This design was run with modified .lib files in place of the original ASAP7 PDK's. Gate delays, capacitances and power were changed (see the excerpt below), so these are not the results of the original ASAP7. The PDK's .lef, .gds and wire RC files are unchanged.

`src/rtl/proc_pkg.sv`:
```
// Shared processor constants and the write-back entry type.
package proc_pkg;
  localparam int REG_ADDR_W = 3;
  localparam int NUM_REGS   = 8;
  localparam int WB_W       = 16;

  // Default-width entry. Modules with a different data width build their own
  // entry layout from REG_ADDR_W and their W parameter.
  typedef struct packed {
    logic [REG_ADDR_W-1:0] addr;
    logic [WB_W-1:0]       data;
  } wb_entry_t;
endpackage

```
`src/rtl/decoder.sv`:
```
// Register index to one-hot decoder (3->8). It has an enable input, and when the enable is low the output is all zeros.
module Decoder
  import proc_pkg::*;
(
  input  logic                  en,
  input  logic [REG_ADDR_W-1:0] sel,
  output logic [NUM_REGS-1:0]   y
);
  always_comb begin
    y = '0;
    if (en) y[sel] = 1'b1;
  end
endmodule

```
`src/rtl/wb_youngest_match.sv`:
```
// Finds the youngest valid queue entry whose destination matches addr.
// It is used only when the design is built with WB_BYPASS_EN.
module wb_youngest_match
  import proc_pkg::*;
#(
  parameter int W     = 16,
  parameter int DEPTH = 4,
  parameter int PW    = $clog2(DEPTH)
) (
  input  logic [DEPTH-1:0]                 valid,
  input  logic [DEPTH-1:0][REG_ADDR_W-1:0] addrs,
  input  logic [DEPTH-1:0][W-1:0]          datas,
  input  logic [PW-1:0]                    head,
  input  logic [REG_ADDR_W-1:0]            addr,
  output logic                             hit,
  output logic [W-1:0]                     data
);
  logic [PW-1:0] idx;

  // The scan runs from oldest to youngest. A later match overrides an earlier one, so the entry closest to tail wins.
  always_comb begin
    hit  = 1'b0;
    data = '0;
    idx  = '0;
    for (int i = 0; i < DEPTH; i++) begin
      idx = head + PW'(i);
      if (valid[idx] && (addrs[idx] == addr)) begin
        hit  = 1'b1;
        data = datas[idx];
      end
    end
  end
endmodule

```
`src/rtl/wb_write_queue.sv`:
```
// In-order write-back queue in front of the register file write port.
// Define WB_BYPASS_EN to compile in forwarding to the decode read ports.
module wb_write_queue
  import proc_pkg::*;
#(
  parameter int W     = 16,
  parameter int DEPTH = 4
) (
  input  logic                     clk,
  input  logic                     rst,
  input  logic                     in_valid,
  output logic                     in_ready,
  input  logic [REG_ADDR_W-1:0]    in_addr,
  input  logic [W-1:0]             in_data,
  input  logic                     wr_hold,
  output logic                     regWrite,
  output logic [REG_ADDR_W-1:0]    WA,
  output logic [W-1:0]             WD,
  output logic [NUM_REGS-1:0]      pending,
  output logic [$clog2(DEPTH):0]   count,
  output logic                     full,
  output logic                     empty,
  input  logic [REG_ADDR_W-1:0]    byp_src_addr,
  input  logic [REG_ADDR_W-1:0]    byp_dst_addr,
  output logic                     byp_src_hit,
  output logic                     byp_dst_hit,
  output logic [W-1:0]             byp_src_data,
  output logic [W-1:0]             byp_dst_data
);
  localparam int PW = $clog2(DEPTH);
  localparam int CW = PW + 1;

  // Handshake: a push happens on an edge where in_valid && in_ready. A pop happens on an edge where regWrite is high.
  logic [DEPTH-1:0][REG_ADDR_W-1:0] ent_addr;
  logic [DEPTH-1:0][W-1:0]          ent_data;
  logic [DEPTH-1:0]                 valid;
  logic [PW-1:0]                    head;
  logic [PW-1:0]                    tail;
  logic [CW-1:0]                    cnt;
  logic                             push;
  logic                             pop;

  assign full     = (cnt == CW'(DEPTH));
  assign empty    = (cnt == '0);
  assign in_ready = !full;
  assign count    = cnt;
  assign push     = in_valid && in_ready;
  assign regWrite = !empty && !wr_hold;
  assign pop      = regWrite;
  assign WA       = ent_addr[head];
  assign WD       = ent_data[head];

  // A push and a pop never target the same slot. A pop needs a non-empty queue and a push needs a non-full queue, and head equals tail only when the queue is empty or full.
  always_ff @(posedge clk or posedge rst) begin
    if (rst) begin
      ent_addr <= '0;
      ent_data <= '0;
      valid    <= '0;
      head     <= '0;
      tail     <= '0;
      cnt      <= '0;
    end else begin
      if (push) begin
        ent_addr[tail] <= in_addr;
        ent_data[tail] <= in_data;
        valid[tail]    <= 1'b1;
        tail           <= tail + 1'b1;
      end
      if (pop) begin
        valid[head] <= 1'b0;
        head        <= head + 1'b1;
      end
      cnt <= cnt + CW'(push) - CW'(pop);
    end
  end

  logic [DEPTH-1:0][NUM_REGS-1:0] dec_y;

  for (genvar g = 0; g < DEPTH; g++) begin : g_dec
    Decoder u_dec (
      .en  (valid[g]),
      .sel (ent_addr[g]),
      .y   (dec_y[g])
    );
  end

  always_comb begin
    pending = '0;
    for (int i = 0; i < DEPTH; i++) pending = pending | dec_y[i];
  end

`ifdef WB_BYPASS_EN
  wb_youngest_match #(.W(W), .DEPTH(DEPTH)) u_match_src (
    .valid (valid),
    .addrs (ent_addr),
    .datas (ent_data),
    .head  (head),
    .addr  (byp_src_addr),
    .hit   (byp_src_hit),
    .data  (byp_src_data)
  );

  wb_youngest_match #(.W(W), .DEPTH(DEPTH)) u_match_dst (
    .valid (valid),
    .addrs (ent_addr),
    .datas (ent_data),
    .head  (head),
    .addr  (byp_dst_addr),
    .hit   (byp_dst_hit),
    .data  (byp_dst_data)
  );
`else
  // The ports stay so the interface does not change. Decode must stall on pending instead of forwarding.
  logic byp_unused;
  assign byp_unused   = ^{byp_src_addr, byp_dst_addr};
  assign byp_src_hit  = 1'b0;
  assign byp_dst_hit  = 1'b0;
  assign byp_src_data = '0;
  assign byp_dst_data = '0;
`endif
endmodule

```
`config.mk`:
```
export PLATFORM = asap7
export DESIGN_NAME = wb_write_queue
export DESIGN_NICKNAME = d
export VERILOG_FILES = /design/src/rtl/proc_pkg.sv /design/src/rtl/decoder.sv /design/src/rtl/wb_youngest_match.sv /design/src/rtl/wb_write_queue.sv
export SDC_FILE = /design/constraint.sdc
export NUM_CORES = 1
export LEC_CHECK = 0
export BC_NLDM_LIB_FILES = /design/modified/asap7sc7p5t_AO_RVT_FF_nldm_211120.lib /design/modified/asap7sc7p5t_INVBUF_RVT_FF_nldm_220122.lib /design/modified/asap7sc7p5t_OA_RVT_FF_nldm_211120.lib /design/modified/asap7sc7p5t_SIMPLE_RVT_FF_nldm_211120.lib /design/modified/asap7sc7p5t_SEQ_RVT_FF_nldm_220123.lib
export BUFFER_PORTS_ARGS = -buffer_cell BUFx2_ASAP7_75t_R
export CORE_MARGIN = 1
export CORE_UTILIZATION = 55
export CORNER = BC
export DETAILED_ROUTE_END_ITERATION = 7
export GPL_TIMING_DRIVEN = 0
export PLACE_DENSITY = 0.79
export SETUP_SLACK_MARGIN = 40.0
export SLEW_MARGIN = 20
export SYNTH_ARGS = -nofsm -noshare
export SYNTH_HDL_FRONTEND = slang
export SYNTH_SLANG_ARGS = --single-unit
```
`constraint.sdc`:
```
# times in ps, capacitances in fF
create_clock -name clk -period 340 [get_ports clk]
set_input_delay 17 -clock clk [delete_from_list [all_inputs] [get_ports clk]]
set_output_delay 17 -clock clk [all_outputs]
set_load 3 [all_outputs]
```
`asap7_excerpts/config.mk`:
```
# Some lines of asap7/config.mk
# The design's config.mk overrides what is set with ?=.
export DONT_USE_CELLS          = *x1p*_ASAP7* *xp*_ASAP7*
export DONT_USE_CELLS          += SDF* ICG*
export IO_PLACER_H             ?= M4
export IO_PLACER_V             ?= M5
export MIN_ROUTING_LAYER       ?= M2
export MIN_CLK_ROUTING_LAYER   ?= M4
export MAX_ROUTING_LAYER       ?= M7
```
`asap7_excerpts/tech.lef`:
```
# Some lines of asap7/lef/asap7_tech_1x_201209.lef
LAYER M1
  TYPE ROUTING ;
  DIRECTION VERTICAL ;
  PITCH 0.036 ;
  WIDTH 0.018 ;
END M1
LAYER M2
  TYPE ROUTING ;
  DIRECTION HORIZONTAL ;
  WIDTH 0.018 ;
  PITCH 0.045 0.036 ;
END M2
LAYER M3
  TYPE ROUTING ;
  DIRECTION VERTICAL ;
  PITCH 0.036 ;
  WIDTH 0.018 ;
END M3
LAYER M4
  TYPE ROUTING ;
  DIRECTION HORIZONTAL ;
  PITCH 0.048 ;
  WIDTH 0.024 ;
END M4
LAYER M5
  TYPE ROUTING ;
  DIRECTION VERTICAL ;
  PITCH 0.048 ;
  WIDTH 0.024 ;
END M5
LAYER M6
  TYPE ROUTING ;
  DIRECTION HORIZONTAL ;
  PITCH 0.064 ;
  WIDTH 0.032 ;
END M6
LAYER M7
  TYPE ROUTING ;
  DIRECTION VERTICAL ;
  PITCH 0.064 ;
  WIDTH 0.032 ;
  TYPE ROUTING ;
  DIRECTION VERTICAL ;
END M7
# Some lines of asap7/lef/asap7sc7p5t_28_R_1x_220121a.lef
SITE asap7sc7p5t
  CLASS CORE ;
  SIZE 0.054 BY 0.270 ;
END asap7sc7p5t
```
`asap7_excerpts/setRC.tcl`:
```
# Some lines of asap7/setRC.tcl
# kohm/um and fF/um, for estimates until the routed wires are extracted.
set_layer_rc -layer M2 -resistance 4.62311E-02 -capacitance 1.84542E-01
set_layer_rc -layer M3 -resistance 3.63251E-02 -capacitance 1.53955E-01
set_layer_rc -layer M4 -resistance 2.03083E-02 -capacitance 1.89434E-01
set_layer_rc -layer M5 -resistance 1.93005E-02 -capacitance 1.71593E-01
set_layer_rc -layer M6 -resistance 1.18619E-02 -capacitance 1.76146E-01
set_layer_rc -layer M7 -resistance 1.25311E-02 -capacitance 1.47030E-01
set_wire_rc -signal -resistance 3.23151E-02 -capacitance 1.73323E-01
set_wire_rc -clock -resistance 5.13971E-02 -capacitance 1.44549E-01
```
`asap7_excerpts/modified/cells.lib`:
```
/* Modified .lib (not the original ASAP7 values) */
/* Excerpt of the modified library that the flow read. It holds, for a selection of cell families,
   the type with the most instances after synthesis of run 1. It also covers part of the worst setup
   path after layout of run 1. Delay tables are given for some arcs of that path, cut to the rows
   and columns near its slews and loads. The other tables are samples, cut to their first index
   points. All files have the units and conditions of the first. Other cells, attributes and tables
   are omitted. */
/* /design/modified/asap7sc7p5t_AO_RVT_FF_nldm_211120.lib (modified) */
library (asap7sc7p5t_AO_RVT_FF_nldm_211120) {
  delay_model : table_lookup;
  capacitive_load_unit (1,ff);
  leakage_power_unit : "1pW";
  time_unit : "1ps";
  voltage_unit : "1V";
  nom_voltage : 0.77;
  lu_table_template (delay_template_7x7_x1) {
    variable_1 : input_net_transition;
    variable_2 : total_output_net_capacitance;
  }
  cell (AO21x1_ASAP7_75t_R) {
    area : 0.08748;
    leakage_power () {
      value : 45.9285;
    }
    pin (Y) {
      direction : output;
      function : "(A1 * A2) + (B)";
      timing () {
        related_pin : "A2";
        timing_sense : positive_unate;
        timing_type : combinational;
        cell_rise (delay_template_7x7_x1) {
          index_1 ("5, 10");
          index_2 ("0.72, 1.44");
          values ( \
            "11.2754, 13.3414", \
            "12.5334, 14.5967" \
          );
        }
      }
    }
    pin (A1) {
      direction : input;
      capacitance : 0.576607;
      rise_capacitance : 0.576607;
      fall_capacitance : 0.568785;
    }
    pin (A2) {
      direction : input;
      capacitance : 0.589781;
      rise_capacitance : 0.589781;
      fall_capacitance : 0.589621;
    }
    pin (B) {
      direction : input;
      capacitance : 0.590051;
      rise_capacitance : 0.582941;
      fall_capacitance : 0.590051;
    }
  }
}
/* /design/modified/asap7sc7p5t_INVBUF_RVT_FF_nldm_220122.lib (modified) */
library (asap7sc7p5t_INVBUF_RVT_FF_nldm_211120) {
  lu_table_template (delay_template_7x7_x1) {
    variable_1 : input_net_transition;
    variable_2 : total_output_net_capacitance;
  }
  cell (BUFx2_ASAP7_75t_R) {
    area : 0.0729;
    leakage_power () {
      value : 73.062;
    }
    pin (Y) {
      direction : output;
      function : "A";
      timing () {
        related_pin : "A";
        timing_sense : positive_unate;
        timing_type : combinational;
        cell_rise (delay_template_7x7_x1) {
          index_1 ("5, 10, 20, 40, 80");
          index_2 ("2.88, 5.76, 11.52, 23.04");
          values ( \
            "13.3283, 16.9373, 23.7661, 37.1904", \
            "14.6801, 18.2912, 25.1188, 38.5394", \
            "17.0722, 20.6742, 27.5008, 40.9309", \
            "20.4019, 24.0158, 30.9075, 44.3436", \
            "24.7293, 28.4277, 35.2684, 48.7861" \
          );
        }
      }
    }
    pin (A) {
      direction : input;
      capacitance : 0.525108;
      rise_capacitance : 0.525108;
      fall_capacitance : 0.524802;
    }
  }
  cell (INVx1_ASAP7_75t_R) {
    area : 0.04374;
    leakage_power () {
      value : 30.0069;
    }
    pin (Y) {
      direction : output;
      function : "!A";
      timing () {
        related_pin : "A";
        timing_sense : negative_unate;
        timing_type : combinational;
        cell_rise (delay_template_7x7_x1) {
          index_1 ("5, 10, 20");
          index_2 ("0.72, 1.44");
          values ( \
            "5.92027, 8.17137", \
            "7.60503, 10.0883", \
            "9.98929, 13.2878" \
          );
        }
      }
    }
    pin (A) {
      direction : input;
      capacitance : 0.74525;
      rise_capacitance : 0.745209;
      fall_capacitance : 0.74525;
    }
  }
}
/* /design/modified/asap7sc7p5t_OA_RVT_FF_nldm_211120.lib (modified) */
library (asap7sc7p5t_OA_RVT_FF_nldm_211120) {
  lu_table_template (delay_template_7x7_x1) {
    variable_1 : input_net_transition;
    variable_2 : total_output_net_capacitance;
  }
  power_lut_template (power_template_7x7_x1) {
    variable_1 : input_transition_time;
    variable_2 : total_output_net_capacitance;
  }
  cell (OA21x2_ASAP7_75t_R) {
    area : 0.10206;
    leakage_power () {
      value : 88.7947;
    }
    pin (Y) {
      direction : output;
      function : "(A1 * B) + (A2 * B)";
      timing () {
        related_pin : "A1";
        timing_sense : positive_unate;
        timing_type : combinational;
        cell_rise (delay_template_7x7_x1) {
          index_1 ("10, 20, 40");
          index_2 ("1.44, 2.88");
          values ( \
            "18.4624, 21.195", \
            "21.4873, 24.1917", \
            "25.9208, 28.6929" \
          );
        }
      }
      internal_power () {
        related_pin : "B";
        when : "(!A1 * A2)";
        rise_power (power_template_7x7_x1) {
          index_1 ("5, 10, 20");
          index_2 ("1.44, 2.88");
          values ( \
            "0.225522, 0.235959", \
            "0.219394, 0.229138", \
            "0.214454, 0.221427" \
          );
        }
      }
    }
    pin (A1) {
      direction : input;
      capacitance : 0.729661;
      rise_capacitance : 0.719942;
      fall_capacitance : 0.729661;
    }
    pin (A2) {
      direction : input;
      capacitance : 0.765218;
      rise_capacitance : 0.765218;
      fall_capacitance : 0.765137;
    }
    pin (B) {
      direction : input;
      capacitance : 0.750859;
      rise_capacitance : 0.750859;
      fall_capacitance : 0.742517;
    }
  }
}
/* /design/modified/asap7sc7p5t_SIMPLE_RVT_FF_nldm_211120.lib (modified) */
library (asap7sc7p5t_SIMPLE_RVT_FF_nldm_250407) {
  lu_table_template (delay_template_7x7) {
    variable_1 : input_net_transition;
    variable_2 : total_output_net_capacitance;
  }
  power_lut_template (power_template_7x7) {
    variable_1 : input_transition_time;
    variable_2 : total_output_net_capacitance;
  }
  cell (AND2x2_ASAP7_75t_R) {
    area : 0.08748;
    cell_leakage_power : 47.5225;
    leakage_power () {
      value : 47.5225;
    }
    pin (Y) {
      direction : output;
      function : "(A * B)";
      timing () {
        related_pin : "A";
        timing_sense : positive_unate;
        timing_type : combinational;
        cell_rise (delay_template_7x7) {
          index_1 ("5, 10");
          index_2 ("1.44, 2.88, 5.76");
          values ( \
            "21.1101, 24.7248, 30.9601", \
            "22.5192, 26.1304, 32.3575" \
          );
        }
      }
    }
    pin (A) {
      direction : input;
      capacitance : 0.593803;
      rise_capacitance : 0.593803;
      fall_capacitance : 0.581948;
    }
    pin (B) {
      direction : input;
      capacitance : 0.605862;
      rise_capacitance : 0.604946;
      fall_capacitance : 0.605862;
    }
  }
  cell (FAx1_ASAP7_75t_R) {
    area : 0.20412;
    cell_leakage_power : 142.521;
    leakage_power () {
      value : 142.521;
    }
    pin (CON) {
      direction : output;
      function : "(!A * !B) + (!A * !CI) + (!B * !CI)";
      timing () {
        related_pin : "A";
        timing_sense : negative_unate;
        timing_type : combinational;
        cell_rise (delay_template_7x7) {
          index_1 ("5, 10, 20");
          index_2 ("0.72, 1.44");
          values ( \
            "20.6478, 26.2042", \
            "22.6386, 28.2137", \
            "26.2804, 31.8552" \
          );
        }
      }
    }
    pin (SN) {
      direction : output;
      function : "(A * B * !CI) + (A * !B * CI) + (!A * B * CI) + (!A * !B * !CI)";
    }
    pin (A) {
      direction : input;
      capacitance : 1.90025;
      rise_capacitance : 1.90025;
      fall_capacitance : 1.8985;
    }
    pin (B) {
      direction : input;
      capacitance : 2.08504;
      rise_capacitance : 2.082;
      fall_capacitance : 2.08504;
    }
    pin (CI) {
      direction : input;
      capacitance : 1.5357;
      rise_capacitance : 1.53361;
      fall_capacitance : 1.5357;
    }
  }
  cell (NAND2x1_ASAP7_75t_R) {
    area : 0.08748;
    cell_leakage_power : 69.3717;
    leakage_power () {
      value : 69.3717;
    }
    pin (Y) {
      direction : output;
      function : "(!A) + (!B)";
      timing () {
        related_pin : "A";
        timing_sense : negative_unate;
        timing_type : combinational;
        cell_rise (delay_template_7x7) {
          index_1 ("5, 10, 20");
          index_2 ("0.72, 1.44, 2.88");
          values ( \
            "6.66925, 8.39119, 11.7384", \
            "8.07882, 9.81105, 13.181", \
            "10.5731, 12.6342, 16.137" \
          );
        }
      }
      internal_power () {
        related_pin : "B";
        rise_power (power_template_7x7) {
          index_1 ("5, 10, 20");
          index_2 ("0.72, 1.44, 2.88");
          values ( \
            "0.344459, 0.376605, 0.406018", \
            "0.314167, 0.342057, 0.374497", \
            "0.303458, 0.320143, 0.342527" \
          );
        }
      }
    }
    pin (A) {
      direction : input;
      capacitance : 1.44583;
      rise_capacitance : 1.44583;
      fall_capacitance : 1.40072;
    }
    pin (B) {
      direction : input;
      capacitance : 1.44794;
      rise_capacitance : 1.44578;
      fall_capacitance : 1.44794;
    }
  }
  cell (NOR2x1_ASAP7_75t_R) {
    area : 0.08748;
    cell_leakage_power : 27.5237;
    leakage_power () {
      value : 27.5237;
    }
    pin (Y) {
      direction : output;
      function : "(!A * !B)";
      timing () {
        related_pin : "A";
        timing_sense : negative_unate;
        timing_type : combinational;
        cell_rise (delay_template_7x7) {
          index_1 ("5, 10, 20");
          index_2 ("0.72, 1.44, 2.88");
          values ( \
            "6.45256, 8.24906, 11.7628", \
            "7.61158, 9.46542, 12.9967", \
            "9.10477, 11.3151, 15.2389" \
          );
        }
      }
    }
    pin (A) {
      direction : input;
      capacitance : 1.41627;
      rise_capacitance : 1.36858;
      fall_capacitance : 1.41627;
    }
    pin (B) {
      direction : input;
      capacitance : 1.43545;
      rise_capacitance : 1.43545;
      fall_capacitance : 1.4329;
    }
  }
  cell (OR4x1_ASAP7_75t_R) {
    area : 0.10206;
    cell_leakage_power : 40.9741;
    leakage_power () {
      value : 40.9741;
    }
    pin (Y) {
      direction : output;
      function : "(A) + (B) + (C) + (D)";
      timing () {
        related_pin : "A";
        timing_sense : positive_unate;
        timing_type : combinational;
        cell_rise (delay_template_7x7) {
          index_1 ("5, 10");
          index_2 ("0.72, 1.44, 2.88");
          values ( \
            "8.35735, 10.0829, 13.3191", \
            "9.55147, 11.2791, 14.5248" \
          );
        }
      }
    }
    pin (A) {
      direction : input;
      capacitance : 0.873717;
      rise_capacitance : 0.873717;
      fall_capacitance : 0.871655;
    }
    pin (B) {
      direction : input;
      capacitance : 0.816148;
      rise_capacitance : 0.800852;
      fall_capacitance : 0.816148;
    }
    pin (C) {
      direction : input;
      capacitance : 0.814404;
      rise_capacitance : 0.797556;
      fall_capacitance : 0.814404;
    }
    pin (D) {
      direction : input;
      capacitance : 0.838489;
      rise_capacitance : 0.820171;
      fall_capacitance : 0.838489;
    }
  }
  cell (TIEHIx1_ASAP7_75t_R) {
    area : 0.04374;
    cell_leakage_power : 0.614041;
    leakage_power () {
      value : 0.614041;
    }
    pin (H) {
      direction : output;
      function : "1";
    }
  }
  cell (XNOR2x2_ASAP7_75t_R) {
    area : 0.16038;
    cell_leakage_power : 83.3571;
    leakage_power () {
      value : 83.3571;
    }
    pin (Y) {
      direction : output;
      function : "(A * B) + (!A * !B)";
      timing () {
        related_pin : "A";
        timing_sense : non_unate;
        timing_type : combinational;
        cell_rise (delay_template_7x7) {
          index_1 ("5, 10, 20");
          index_2 ("1.44, 2.88");
          values ( \
            "15.7588, 17.4821", \
            "16.6369, 18.3643", \
            "18.1738, 19.8989" \
          );
        }
      }
    }
    pin (A) {
      direction : input;
      capacitance : 1.00648;
      rise_capacitance : 1.00052;
      fall_capacitance : 1.00648;
    }
    pin (B) {
      direction : input;
      capacitance : 0.943336;
      rise_capacitance : 0.943336;
      fall_capacitance : 0.853942;
    }
  }
}
/* /design/modified/asap7sc7p5t_SEQ_RVT_FF_nldm_220123.lib (modified) */
library (asap7sc7p5t_SEQ_RVT_FF_nldm_220123) {
  lu_table_template (delay_template_7x7) {
    variable_1 : input_net_transition;
    variable_2 : total_output_net_capacitance;
  }
  power_lut_template (passive_power_template_7x1) {
    variable_1 : input_transition_time;
  }
  cell (DFFASRHQNx1_ASAP7_75t_R) {
    area : 0.37908;
    leakage_power () {
      value : 118.216;
    }
    pin (QN) {
      direction : output;
      function : "IQN";
      timing () {
        related_pin : "CLK";
        timing_sense : non_unate;
        timing_type : rising_edge;
        cell_rise (delay_template_7x7) {
          index_1 ("10, 20, 40");
          index_2 ("0.72, 1.44");
          values ( \
            "32.3056, 35.2808", \
            "34.5801, 37.5557", \
            "37.8901, 40.8542" \
          );
        }
      }
    }
    pin (CLK) {
      direction : input;
      capacitance : 0.633972;
      rise_capacitance : 0.633972;
      fall_capacitance : 0.633727;
      internal_power () {
        when : "(!D * !RESETN * !SETN * !QN)";
        rise_power (passive_power_template_7x1) {
          index_1 ("5, 10");
          values ( \
            "0.36795, 0.362626" \
          );
        }
      }
    }
    pin (D) {
      direction : input;
      capacitance : 0.785521;
      rise_capacitance : 0.785521;
      fall_capacitance : 0.781844;
    }
    pin (RESETN) {
      direction : input;
      capacitance : 1.01167;
      rise_capacitance : 1.01167;
      fall_capacitance : 1.00838;
    }
    pin (SETN) {
      direction : input;
      capacitance : 1.46722;
      rise_capacitance : 1.46426;
      fall_capacitance : 1.46722;
    }
    ff (IQN,IQNN) {
      clear : "!SETN";
      clocked_on : "CLK";
      next_state : "!D";
      preset : "!RESETN";
    }
  }
}
```
# results with the modified .lib
# Word level (Yosys, flattened, before mapping)
# Index checks and enable logic that the tools add are counted.
dict set report classes {
  n_addsub 4
  magnitude_cmp 12
  eq_ne 1
  muxes 28
  n_bitwise 6
  reduce_logical 12
}
# op count
set op_table {}
lappend op_table {{64-bit bitwise mux} 1}
lappend op_table {{16-bit binary-select mux with 2-bit select} 1}
lappend op_table {{16-bit demux with 2-bit select} 1}
lappend op_table {{16-bit two-way mux} 2}
lappend op_table {{8-bit two-way mux} 4}
lappend op_table {{8-bit bitwise OR} 3}
lappend op_table {{3-bit by 4-bit less-than comparator with 1-bit output, second input constant} 4}
lappend op_table {{12-bit bitwise mux} 1}
lappend op_table {{1-bit demux with 3-bit select} 4}
lappend op_table {{3-bit by 1-bit >= comparator with 1-bit output, second input constant} 4}
lappend op_table {{1-bit logical AND} 8}
lappend op_table {{4-bit two-way mux} 2}
lappend op_table {{3-bit binary-select mux with 2-bit select} 1}
lappend op_table {{3-bit demux with 2-bit select} 1}
lappend op_table {{2-bit by 3-bit less-than comparator with 1-bit output, second input constant} 2}
lappend op_table {{1-bit two-way mux} 6}
lappend op_table {{3-bit two-way mux} 2}
lappend op_table {{2-bit by 1-bit adder with 2-bit output, second input constant} 2}
lappend op_table {{4-bit bitwise AND} 1}
lappend op_table {{1-bit demux with 2-bit select} 2}
lappend op_table {{2-bit by 1-bit >= comparator with 1-bit output, second input constant} 2}
lappend op_table {{4-bit NOT} 1}
lappend op_table {{4-bit bitwise OR} 1}
lappend op_table {{3-bit by 1-bit adder with 3-bit output} 1}
lappend op_table {{other kinds (4)} 6}
dict set report totals {
  register_bits 87
  inputBits 29
  output_inout_bits 68
  word_cells 75
}

# Longest topological paths before layout
# Gate-level depths: netlist of run 1.
dict set report logic_depth {
  word_depth 8
  depth_mapped 7
  ltp_nobuf 6
}

# Cells and area by module
# A second synthesis of run 1 with hierarchy kept.
dict set report unflattened {
  hier_cells 568
  hier_area_um2 76.691
}
# module instances cells_per_inst area_per_inst_um2 seq_area_each_um2
set modules_own_cells {}
lappend modules_own_cells {wb_write_queue 1 508 70.509 32.980}
lappend modules_own_cells {Decoder 4 15 1.545 0.000}

# Worst setup path after synthesis of run 1
# No wires, ideal clock.
dict set report synth_path {
  path_type {reg-to-reg}
  startpoint {register cnt[1], in the netlist count[1]}
  endpoint {register cnt[2], in the netlist count[2]}
  setup_time_ps 12.2
  arrival_ps 184.3
  required_ps 327.8
  slack_ps 143.5
  path_stages_with_launch 8
  path_buffers 1
  period_less_slack_ps 196.5
  path_cell_list {DFFASRHQNx1 > BUFx4f > AND3x4 > NOR2x2 > NAND2x1 > FAx1 > XNOR2x2 > XNOR2x2}
}
dict set report synth_between {
  elab_cells_between_ends 8
  classes_between {2 x add/sub; 1 x eq/ne; 5 x reduce/logical}
}
# element line
set synth_lines {}
lappend synth_lines {{start, declared} wb_write_queue.sv:39} ;# logic [CW-1:0] cnt;
lappend synth_lines {{start signal, assigned} wb_write_queue.sv:73} ;# cnt <= cnt + CW'(push) - CW'(pop);
lappend synth_lines {{3-bit zero test} wb_write_queue.sv:44} ;# assign empty = (cnt == '0);
lappend synth_lines {{via empty} wb_write_queue.sv:22} ;# output logic empty,
lappend synth_lines {{1-bit zero test} wb_write_queue.sv:48} ;# assign regWrite = !empty && !wr_hold;
lappend synth_lines {{1-bit logical AND} wb_write_queue.sv:48}
lappend synth_lines {{via regWrite} wb_write_queue.sv:16} ;# output logic regWrite,
lappend synth_lines {{3-bit by 1-bit subtractor with 3-bit output} wb_write_queue.sv:73}
# The timed path passes the listed nets, and every way through them passes these cells.
# A chain may end at the register's enable or synchronous reset.

# Final worst setup path of run 1
dict set report layout_path {
  startpoint {register head[0]}
  endpoint {output WD[14]}
}
dict set report layout_between {
  elab_chain_len 2
}
# element line
set layout_rtl {}
lappend layout_rtl {{start, declared} wb_write_queue.sv:37} ;# logic [PW-1:0] head;
lappend layout_rtl {{start signal, assigned} wb_write_queue.sv:71} ;# head <= head + 1'b1;
lappend layout_rtl {{16-bit binary-select mux with 2-bit select} wb_write_queue.sv:51} ;# assign WD = ent_data[head];
lappend layout_rtl {{16-bit two-way mux (not written as such)} wb_write_queue.sv:51}
lappend layout_rtl {{end, declared} wb_write_queue.sv:18} ;# output logic [W-1:0] WD,
# No other way between the ends. The select of a mux whose other input is x is not followed.

# Use of the excerpt's cells after synthesis of run 1
# lib_cell count total_area_um2
set synth_cells_by_type {}
lappend synth_cells_by_type {NAND2x1 100 8.748}
lappend synth_cells_by_type {OA21x2 92 9.390}
lappend synth_cells_by_type {DFFASRHQNx1 87 32.980}
lappend synth_cells_by_type {BUFx2 67 4.884}
lappend synth_cells_by_type {INVx1 54 2.362}
lappend synth_cells_by_type {AO21x1 43 3.762}
lappend synth_cells_by_type {NOR2x1 15 1.312}
lappend synth_cells_by_type {OR4x1 7 0.714}
lappend synth_cells_by_type {XNOR2x2 5 0.802}
lappend synth_cells_by_type {AND2x2 4 0.350}
lappend synth_cells_by_type {FAx1 1 0.204}
lappend synth_cells_by_type {TIEHIx1 1 0.044}
lappend synth_cells_by_type {{types not in the excerpt (22)} 75 9.229}
lappend synth_cells_by_type {{all cells} 551 74.781}

# Slew, load and delay along the final worst setup path of run 1
# Extracted parasitics: loads include the wires, and delays are computed at the effective capacitance, not at the whole load.
dict set report layout_launch {
  path_type {reg-to-output}
  launch_clock_arrival_ps 42.3
}
# lib_cell arc edge_in_out input_wire_delay_ps input_slew_ps fanout load_cap_fF arc_delay_ps out_arrival_ps
set layout_path_arcs {}
lappend layout_path_arcs {DFFASRHQNx1 {CLK to QN} {rise to rise} 0.0 19.7 1 0.58 33.9 76.2}
lappend layout_path_arcs {BUFx2 {A to Y} {rise to rise} 0.0 10.2 7 4.20 16.2 92.5}
lappend layout_path_arcs {BUFx2 {A to Y} {rise to rise} 0.4 14.2 10 15.58 29.9 122.7}
lappend layout_path_arcs {BUFx2 {A to Y} {rise to rise} 0.3 45.8 10 10.56 29.6 152.6}
lappend layout_path_arcs {OA21x2 {A1 to Y} {rise to rise} 2.0 33.0 1 0.65 22.9 177.5}
lappend layout_path_arcs {AO21x1 {A2 to Y} {rise to rise} 0.0 7.4 1 0.97 12.6 190.1}
lappend layout_path_arcs {BUFx2 {A to Y} {rise to rise} 0.1 8.7 1 3.15 14.5 204.7}
dict set report layout_capture {
  arrival_ps 205.1
  required_ps 323.0
  slack_ps 117.9
}

# results with the modified .lib
==> results of run 1 <==
==> report_power, final <==
part / switching [mW] / internal [mW] / total (mW)
Sequential: 0.147 / 0.748 / 0.895
Combinational: 0.880 / 0.926 / 1.81
Clock: 0.159 / 0.152 / 0.311
Total: 1.19 / 1.83 / 3.01
==> routing by layer <==
| layer | routed length [um] | share of wire | up-vias |
|---|---|---|---|
| M7 | 0 | 0 | - |
| M6 | 0 | 0 | 0 |
| M5 | 39 | 0.024 | 0 |
| M4 | 222 | 0.14 | 53 |
| M3 | 811 | 0.50 | 449 |
| M2 | 537 | 0.33 | 3017 |
| M1 | - | - | 2058 |
==> worst max-delay path, delay by kind of cell, from the launching register on <==
| kind | cells | cell delay (ps) |
|---|---|---|
| AOI/OAI and AO/OA | 2 | 35 |
| buffers and inverters | 4 | 90 |
| DFF | 1 | 34 |
==> layout by cell type (no fill, tap or decap), types with 2 or more instances in the layout <==
master,instances
AOI22x1,4
AND4x1,2
OA211x2,20
OR2x2,5
AO221x1,2
NOR2x1,15
AND2x2,4
AO21x1,43
DFFASRHQNx1,87
AO32x1,8
INVx1,53
BUFx16f,2
INVx3,4
OA21x2,92
AND2x4,3
XNOR2x2,5
BUFx4f,5
TIEHIx1,87
BUFx3,5
NAND2x1,100
TIELOx1,34
BUFx6f,6
BUFx2,142
INVx5,2
BUFx4,9
AO33x2,3
OR4x1,7
AO211x2,2
==> state kept, by name, indices dropped and copies added (netlist names) <==
register,count
count,3
ent_addr,12
ent_data,64
head,2
tail,2
valid,4
==> worst paths after layout <==
kind / slack [ps] / end / cells past startpoint / from
setup reg to reg: 140 / count[2]$_DFF_PP0_ / 7 / count[1]$_DFF_PP0_
hold reg to reg: 44 / valid[3]$_DFF_PP0_ / 2 / valid[3]$_DFF_PP0_
max in group asynchronous: 271 / ent_data[49]$_DFFE_PP0P_ / 4 / rst
min in group asynchronous: 6 / ent_data[40]$_DFFE_PP0P_ / 3 / rst
hold / removal: 1 / ent_data[4]$_DFFE_PP0P_ / 3 / in_data[4]
setup / recovery: 118 / WD[14] / 6 / head[0]$_DFFE_PP0P_
==> kinds of logic after synthesis <==
group / after synthesis / share of synthesized area
simple gates: 140 / 0.170
other cells: 2 / 0.00117
xor+xnor: 7 / 0.0152
buf+inv: 138 / 0.123
flops: 87 / 0.441
fa+ha+maj: 1 / 0.00273
compound gates: 176 / 0.246
==> cell type report <==
type / count / area, um^2
inverter: 55 / 2.46
clock inverter: 4 / 0.350
tie: 121 / 5.29
sequential: 87 / 33.0
buffer: 83 / 6.78
fill: 714 / 41.0
clock buffer: 12 / 1.71
tap: 84 / 2.45
timing repair buffer: 77 / 6.11
multi-input combinational: 324 / 32.5
==> summary by stage, run 1 <==
Synthesis
The total of flip-flops plus latches after synthesis is 87. The distinct cell type count after synthesis is 34. The post-synthesis area per instance is 0.136 um^2.

Of the synthesized area, sequential elements account for 0.441. The post-synthesis instance area is 74.8 um^2. Yosys attributes the largest share of cell area to DFFASRHQNx1 (44%), OA21x2 (13%), NAND2x1 (12%). The most frequently used flop master after synthesis is DFFASRHQNx1. The share of async-settable or async-resettable flops after synthesis is 1.00. The share of the synthesized area in the top cell type is 0.441.

For this run, the number of Yosys warnings is 1. The biggest area contributor in the post-synthesis netlist is DFFASRHQNx1. The synthesized netlist cell count is 551. By count the netlist is led by NAND2x1 (100), OA21x2 (92), DFFASRHQNx1 (87), BUFx2 (67), INVx1 (54). The most frequent cell after synthesis is NAND2x1.

Detailed routing
The starting DRC count in detailed routing is 131. After detailed routing, the number of vias per cell comes to 6.58. Before antenna repair, the detailed router went through 4 iterations.

The antenna violation net count after detailed routing is 0. The residual DRC count is 0. The final layout contains routed wiring with a total length of 1610 um. The detailed-route wire length per cell is 1.90 um. The detailed router placed 5,577 vias in this run.

Layout
The repair_antennas step left the layout with diodes totalling 0. The end-of-flow core utilization is 0.688. With fillers left out, the area of the finished cells amounts to 90.6 um^2. The fraction of final layout cells with drive strength greater than 1 is 0.413.

The relative area change from synthesis to final layout is 21.2%. The final non-filler cell total is 847. The number of nets in the final layout is 788.

Setup path
For this design, the slowest cell found on the critical path is DFFASRHQNx1. The signal arrival time at the worst endpoint is 205 ps. The nature of the critical path endpoint is a primary output. The critical path goes through BUFx2, BUFx2, BUFx2, OA21x2, AO21x1, BUFx2.

The type of the worst setup path is reg2out. The delay contributed by the slowest stage of the critical path is 34 ps. The most numerous cell type found on the critical path is BUFx2. At the worst endpoint, the required time is 323 ps.

The critical-path maximum fanout is 10. STA classifies the critical path startpoint as a flop.

GRT
In the global route stage, overall resource usage came out at 0.110. The largest net degree at the start of global routing is 34. The number of global-route vias before repair is 5,133. For this run the aggregate overflow at the end of global routing stands at 0. The first global-routing pass estimated 2560 um of wire.

The global routing usage on M3 is 0.224. The routing layer with the top usage in global route is M2. For this run, global-route usage on M2 was measured as 0.260. The global routing M4 resource utilization is 0.0344.

Placement
The last weighted congestion value of the routability-driven placer is 0.559. After legalization and detailed placement, the total HPWL measured 1130 um. At the placement stage, the worst setup path has a slack of 143 ps.

The total cell area at the placement stage is 87.1 um^2. The count of buffers added on input and output ports is 55. Once placement completed, the tool counted placed cells totaling 811.

Power and ir drop
The post-layout total power is 3.01 mW. The maximum vdd drop is 9.41 mV. The total power per unit cell area is 33,200 nW/um^2. The analysis attributes to cell leakage a power of 35.3 nW.

STA
The max-slew violation count is 0. The setup TNS is 0 ps. For the pin with the worst max-slew slack, the measured transition is 108 ps. The setup-violating endpoint count in the final report is 0.

The fraction of the cycle the final worst path needs is 0.653. Across all setup checks in the final design, the least slack found is 118 ps. The worst hold margin is 1.49 ps. Setup repair after global routing left no endpoint under its margin. The worst path in the final design needs a cycle of 222 ps, including I/O delays and setup. Based on the critical path, the design can be clocked at up to 4500 MHz.

On the final layout, the worst clock skew is 4.64 ps. Measured against its own limit, the worst slew margin works out to 0.664. The final hold violation count came to 0.

CTS
The quantity of gates resized following cts is 0. Buffers inserted to repair hold after CTS numbered 20. The number of clock sinks is 87. The clock-pin transition on the worst setup and hold timing paths is 22 ps. Counting along the longest clock path gives a buffer depth of 2.

The number of buffers inserted to repair setup after CTS is 0. The clock tree from TritonCTS is built. Clock tree synthesis inserted a total of 9 buffers. The later-pin clock latency in the skew report is 44 ps.

The cell sitting at the root of the clock tree is a BUFx4. The H-tree was split into 3 levels.

Floorplanning
The area of the core region is 132 um^2. The die outline height is 13.7 um. The die is 13.7 um wide.

The die covers 187 um^2. After floorplanning, the core was divided into 42 placement rows. The number of ports placed on the die boundary is 97.

The effective utilization at floorplan is 0.568.

Job
Max-cap violations in this run came to 0.

Outcome
The flow ran to the end, and the final reports show no timing, DRC or antenna violations.

Worst hold path
The class of the tightest hold or removal check is in2reg.
No activity file was read; power rests on OpenSTA's default activity.
==> run 2: changes to the inputs <==
clock period = 210 ps   (was 340 ps; I/O delays follow)
# results with the modified .lib
==> run 2 against run 1 <==
  * Sequential power grew 61%
  * Critical path type unchanged
  * Critical endpoint is now WD[5]
  * Worst hold slack improved by 5.1 ps
  * Highest routed layer is now M6
  * Die area stayed put
  * Wire length rose by 9.6%
==> summary by stage, run 2 (synthesized netlist as in run 1, its figures left out) <==
Layout
The end-of-flow core utilization is 0.763 (+0.0743). The number of nets in the final layout is 857 (+8.8%). In the final layout, the registers with the most flip-flops are ent_data: 64 flops, ent_addr: 12 flops, valid: 4 flops. The final non-filler cell total is 915 (+8.0%). The top cell types in the final layout, fill and taps aside, are BUFx2 (128), NAND2x1 (98), OA21x2 (92).

The final standard cell area without fillers was 100 um^2 (+11%). The antenna diode count is 0 (unchanged). The fraction of final layout cells with drive strength greater than 1 is 0.475 (+0.0625).

The commonest non-fill, non-tap cell in the layout is BUFx2. The top register by number of flip-flops is ent_data. The area growth from synthesis to layout is 34.3%. The number of flip-flops in the largest register is 64 (unchanged).

CTS
The root buffer cell chosen for the clock tree is BUFx4. The maximum number of buffers from clock root to sink came to 2 (unchanged). TritonCTS built the clock tree. The clock-pin transition on the worst setup and hold timing paths is 21 ps (about the same). The number of clock sinks is 87 (unchanged). The later-pin clock latency in the skew report is 43 ps (about the same).

The number of buffers added by the clock tree synthesis step came to 9 (unchanged). The H-tree level count is 3 (unchanged).

Floorplanning
The die outline area was 187 um^2 (unchanged). The die outline height is 13.7 um (unchanged). The effective utilization at floorplan is 0.568 (unchanged). The horizontal die dimension was 13.7 um (unchanged).

The number of core rows is 42 (unchanged). The area of the core region is 132 um^2 (unchanged). The number of ports placed on the die boundary is 97 (unchanged).

Detailed routing
The routed via count came to 5,990 (+7.4%). The starting DRC count in detailed routing is 139 (+6.1%). The detailed-route wire length per cell is 1.93 um (+1.5%). The final wirelength is 1770 um (+9.6%). The number of detailed-route iterations in the first pass is 4 (unchanged). The residual DRC count is 0 (unchanged).

The routed length on M2 is 561 um (+4.5%). The routed via count divided by cell count is 6.55 (-0.58%). The length of routed M4 wiring is 257 um (+16%). The wire length on M3 is 896 um (+10%). The antenna violation net count after detailed routing is 0 (unchanged).

Setup path
The worst reg-to-reg setup slack is 31 ps (-109 ps). The critical path's top delay family is buffers and inverters. The signal arrival time at the worst endpoint is 180 ps (-25 ps).

The nature of the critical path endpoint is a primary output. The critical path's most frequent cell is BUFx6f. For this design, the slowest cell found on the critical path is DFFASRHQNx1. The total buffers and inverters traversed by the critical path is 3 (-1).

The critical-path maximum fanout is 5 (-5). The origin of the worst setup path is head[0]$_DFFE_PP0P_. The critical path required time was 200 ps (-123 ps). The end of the critical path is WD[5].

The worst setup path is of the reg2out kind. The depth of the critical timing path with buffers and inverters included is 6 (unchanged). The launching point of the worst reg2reg path is count[1]$_DFF_PP0_. The delay contributed by the slowest stage of the critical path is 42 ps (+8 ps). STA classifies the critical path startpoint as a flop. In this run the critical register-to-register path is captured at count[1]$_DFF_PP0_. Traced cell by cell, the critical path runs through BUFx6f, BUFx6f, NAND2x1, OA211x2, AO21x1, BUFx2. The number of cell instances on the worst register-to-register path was 6 (-1).

Outcome
The flow ran to the end, and the final reports show no timing, DRC or antenna violations.

Placement
The total cell area at the placement stage is 87.1 um^2 (about the same). The number of cells after detailed placement is 811 (unchanged). The worst setup slack after placement came to 17.1 ps (-126 ps).

The post-DP HPWL is 1140 um (+1.3%). The number of I/O port buffers came to 55 (unchanged). The last weighted congestion value of the routability-driven placer is 0.557 (-0.43%).

Power and ir drop
The internal power of the cells is 3.49 mW (+91%). The portion of total power attributed to the clock network was 0.099 (-0.004). The maximum vdd drop is 16.7 mV (+77%). The fraction of power spent switching nets was 0.370 (-0.0233).

The proportion of power drawn by combinational gates came to 0.641 (+0.041). The sequential share of power came to 0.260 (-0.037). The post-layout total power is 5.54 mW (+84%). The static leakage came to 43.3 nW (+22%).

The switching power is 2.05 mW (+73%). The total power per unit cell area is 55,200 nW/um^2 (+66%).

STA
Timing would allow up to 5240 MHz. Setup repair after global routing could not meet its margin everywhere. The max-slew violation count was 0 (unchanged).

The fraction of the cycle the final worst path needs is 0.908. The maximum clock skew at final layout came to 3.66 ps (-0.972 ps). The minimum setup slack in the final design was 19.2 ps (-98.7 ps). The worst-margin pin slew is 62.5 ps (-45.1 ps). The setup-violating endpoint count in the final report is 0 (unchanged). The final hold violation count was 0 (unchanged).

The minimum period implied by the final worst setup slack is 191 ps. The worst hold margin is 6.61 ps (+5.11 ps). The worst slew margin relative to its limit is 0.805 (+0.141). The setup TNS is 0 ps (unchanged).

GRT
The largest net degree at the start of global routing is 38 (+12%). The global-route wire length before repair is 2740 um (+7.0%). The total global routing overflow is 0 (unchanged). The global-route usage over all layers is 0.118 (+0.00724). The number of global-route vias before repair is 5,621 (+9.5%).

Worst hold path
The class of the tightest hold or removal check is in2reg.

Job
The number of max-capacitance violations reported is 0 (unchanged).
[run 2: power groups by stage]
stage          sequential (mW)  combinational (mW)  clock (mW)
2_1_floorplan             1.46                2.45           0
3_3_place_gp              1.47                2.86           0
3_5_place_dp              1.47                2.90           0
4_1_cts                   1.45                3.32       0.551
5_1_grt                   1.46                3.66       0.571
6_report                  1.44                3.55       0.549
[run 2: repair_timing]
item / CTS / global route
pin swaps: 18 / 17
hold buffers: 42 / 1
gates cloned: 4 / 1
setup endpoints to repair: 66 / 62
hold endpoints to repair: 93 / 3
setup buffers: 27 / 14
gates resized for setup: 88 / 35
[run 2: worst reg2reg max path, delay by kind of cell, from the launching register on]
| kind | cells | stage delay, ps |
|---|---|---|
| and+or+nand+nor | 2 | 34 |
| DFF | 1 | 39 |
| buffers and inverters | 2 | 29 |
| adders and majority gates | 1 | 48 |
| AOI/OAI and AO/OA | 1 | 19 |
[run 2: worst min-delay path by stage]
stage / slack [ps] / start / end / cells after the start
finish: 7 / in_data[7] / ent_data[55]$_DFFE_PP0P_ / 4
global route: 5 / in_data[2] / ent_data[34]$_DFFE_PP0P_ / 4
CTS: 0.4 / rst / ent_data[58]$_DFFE_PP0P_ / 4
detailed placement: 25 / rst / ent_data[58]$_DFFE_PP0P_ / 2
global placement: 33 / in_data[9] / ent_data[25]$_DFFE_PP0P_ / 2
floorplan: 18 / in_addr[1] / ent_addr[10]$_DFFE_PP0P_ / 1
[run 2: layout make-up]
type	instances	area [um^2]
Sequential cell	87	33.0
Tap cell	84	2.45
Tie cell	121	5.29
Clock buffer	13	2.14
Inverter	55	2.67
Buffer	83	8.60
Fill cell	617	31.2
Timing Repair Buffer	146	13.2
Multi-Input combinational cell	324	33.0
Clock inverter	2	0.146
[run 2: routing by layer]
metal	up-vias	share of wire	track usage
M1	2195	-	-
M2	3236	0.32	0.265
M3	509	0.51	0.243
M4	47	0.15	0.0368
M5	3	0.026	0.0316
M6	0	0.0017	0
M7	-	0	0
==> run 3: changes to the inputs <==
CTS_BUF_LIST = BUFx8_ASAP7_75t_R   (was default)
clock period = 218 ps   (was 210 ps; I/O delays follow)
# results with the modified .lib
==> run 3 against run 2 <==
  * Clock skew is 0.82 ps lower
  * Sequential share of layout area rose by 1.4 points
  * Worst hold slack got worse by 2.6 ps
  * First-iteration DRC count up 23%
  * Power down 7.2%
  * Core utilization down 3.2 points
  * Count of clock-buffer cells in the layout decreased by 4
  * Critical path depth unchanged
  * Largest power group unchanged
==> summary by stage, run 3 (synthesized netlist as in run 1, its figures left out) <==
Outcome
The flow ran to the end, and the final reports show no timing, DRC or antenna violations.

GRT
The number of global-route vias before repair is 5,414 (-3.7%). The total global routing overflow is 0 (unchanged). The global-route wire length before repair is 2640 um (-3.8%). The global-route usage over all layers is 0.113 (-0.00477).

The largest net degree at the start of global routing is 38 (unchanged).

Detailed routing
The routed via count divided by cell count is 6.66 (+1.7%). The starting DRC count in detailed routing is 171 (+23%). The length of routed M4 wiring is 246 um (-4.3%). The residual DRC count is 0 (unchanged). The routed length on M2 is 553 um (-1.4%). The number of detailed-route iterations in the first pass is 4 (unchanged). The highest signal layer in the routed design is M5.

The wire length on M3 is 830 um (-7.4%). The detailed-route wire length per cell came to 1.92 um (-0.57%). The routed via count came to 5,837 (-2.6%). The antenna violation net count after detailed routing is 0 (unchanged). The final wirelength was 1680 um (-4.7%).

Layout
In the final layout, the registers with the most flip-flops are ent_data: 64 flops, ent_addr: 12 flops, valid: 4 flops. Leaving out fill and tap cells, the most frequent cell in the layout is BUFx2. The antenna diode count is 0 (unchanged). Ranked by flip-flop count, first place goes to ent_data.

The end-of-flow core utilization is 0.731 (-0.0316). The final non-filler cell total was 877 (-4.2%). In the layout the commonest cells are BUFx2 (102), NAND2x1 (99), OA21x2 (92).

The number of flip-flops in the largest register is 64 (unchanged). The final standard cell area without fillers is 96.3 um^2 (-4.1%). The relative area change from synthesis to final layout is 28.7%. The number of nets in the final layout came to 819 (-4.4%).

The fraction of final layout cells with drive strength greater than 1 is 0.448 (-0.0277).

Placement
The number of cells after detailed placement was 811 (unchanged). The worst setup slack after placement came to 25.1 ps (+8.00 ps). The total cell area at the placement stage is 87.1 um^2 (unchanged). The last weighted congestion value of the routability-driven placer is 0.557 (unchanged). The number of I/O port buffers is 55 (unchanged). The post-DP HPWL is 1140 um (unchanged).

Floorplanning
The area of the core region is 132 um^2 (unchanged). The die outline area is 187 um^2 (unchanged). The effective utilization at floorplan came to 0.568 (unchanged). The horizontal die dimension is 13.7 um (unchanged). The die outline height came to 13.7 um (unchanged).

The number of core rows is 42 (unchanged). The number of ports placed on the die boundary came to 97 (unchanged).

Setup path
The slowest cell on the critical path is DFFASRHQNx1. The delay contributed by the slowest stage of the critical path came to 40 ps (-2 ps). The nature of the critical path endpoint is a primary output. In this run the critical register-to-register path is launched from count[1]$_DFF_PP0_. The end of the critical path is WD[6]. The worst reg-to-reg setup slack is 42 ps (+12 ps). The worst setup path is of the reg2out kind. The critical path required time is 207 ps (+8 ps). The endpoint of the lowest-slack register-to-register path is ent_data[43]$_DFFE_PP0P_. The worst setup path is launched from a flop. The number of cell instances on the worst register-to-register path came to 7 (+1). The origin of the worst setup path is head[0]$_DFFE_PP0P_. The total buffers and inverters traversed by the critical path is 3 (unchanged).

The signal arrival time at the worst endpoint was 171 ps (-10 ps). The depth of the critical timing path with buffers and inverters included is 6 (unchanged). The critical-path maximum fanout is 5 (unchanged).

The critical path's top delay family is buffers and inverters. The critical path goes through BUFx6f, BUFx12f, NAND2x1, OA211x2, AO21x1, BUFx3.

STA
The maximum clock skew at final layout is 2.85 ps (-0.815 ps). The minimum setup slack in the final design is 36.6 ps (+17.3 ps). Static timing analysis puts the maximum clock frequency at 5510 MHz.

The final hold violation count is 0 (unchanged). The max-slew violation count came to 0 (unchanged). Of the available clock period, the critical path in the final layout requires 0.832. Setup repair after global routing could not meet its margin everywhere.

The setup-violating endpoint count in the final report is 0 (unchanged). The setup TNS is 0 ps (unchanged). The minimum period implied by the final worst setup slack is 181 ps. The worst-margin pin slew is 59.7 ps (-2.84 ps). The worst slew margin relative to its limit is 0.814 (+0.00888).

CTS
TritonCTS built the clock tree. The number of clock sinks is 87 (unchanged). The clock-pin transition on the worst setup and hold timing paths is 13 ps (-7 ps).

The maximum number of buffers from clock root to sink came to 2 (unchanged). The later-pin clock latency in the skew report is 37 ps (-7 ps). The tree is rooted in a BUFx8. The H-tree level count is 3 (unchanged).

The number of buffers added by the clock tree synthesis step is 9 (unchanged).

Job
The number of max-capacitance violations reported is 0 (unchanged).

Power and ir drop
The total power per unit cell area is 53,400 nW/um^2 (-3.2%). The maximum vdd drop is 16.2 mV (-2.6%). The static leakage is 40.1 nW (-7.4%).

Worst hold path
The startpoint identified for the worst hold timing path is wr_hold. The class of the tightest hold or removal check is in2reg.
run 3: cell count changes in the layout (fill, tap and decap cells not counted), moves of 2 or more:
cell     change
BUFx6f      -21
INVx2        +2
BUFx3        +3
BUFx4        -9
BUFx4f       +4
BUFx8        +9
BUFx2       -26
BUFx24       -2
BUFx12f      +2
run 3: how the worst min path moves through the flow:
stage,endpoint,cells past startpoint
4_1_cts,count[0]$_DFF_PP0_,3
6_report,count[0]$_DFF_PP0_,3
5_1_grt,count[0]$_DFF_PP0_,3
3_5_place_dp,ent_data[58]$_DFFE_PP0P_,2
3_3_place_gp,ent_data[25]$_DFFE_PP0P_,2
2_1_floorplan,ent_addr[10]$_DFFE_PP0P_,1
run 3: worst min-delay path: stages:
cell and delay [ps]:
BUFx2 15, AOI21x1 7, AO32x1 17
run 3: area by class of cell:
| type | count | area, um^2 |
|---|---|---|
| plain buffers | 83 | 8.28 |
| clock buffers | 9 | 1.57 |
| clock inverters | 6 | 0.423 |
| fillers | 651 | 35.4 |
| inverters | 55 | 2.62 |
| multi-input cells | 324 | 32.9 |
| flip-flops and latches | 87 | 33.0 |
| well taps | 84 | 2.45 |
| tie cells | 121 | 5.29 |
| repair buffers | 108 | 9.77 |
run 3: repair_timing:
item / 4_1_cts / 5_1_grt
hold endpoints to repair: 92 / 0
cloned: 2 / 2
hold buffers: 21 / 0
resized for setup: 44 / 54
pin swaps: 7 / 8
setup buffers: 16 / 10
endpoints found under the setup margin: 28 / 48
run 3: power breakdown:
group | leakage [nW] | internal, mW | switching (mW)
sequential | 6.65 | 1.17 | 0.222
combinational | 32.0 | 1.80 | 1.48
clock | 1.41 | 0.220 | 0.251
total | 40.1 | 3.19 | 1.95
run 3: through the flow:
stage / hold slack (ps) / total power [mW]
after detailed placement: 25.6 / 4.21
after global placement: 32.9 / 4.18
final: 4.02 / 5.14
after global routing: 2.38 / 5.28
after floorplan: 18.6 / 3.76
after CTS: 3.34 / 4.88
run 3: routing by layer:
| layer | global-route usage | vias up |
|---|---|---|
| M7 | 0 | - |
| M6 | 0 | 0 |
| M5 | 0.0296 | 0 |
| M4 | 0.0355 | 56 |
| M3 | 0.230 | 532 |
| M2 | 0.258 | 3131 |
| M1 | - | 2118 |
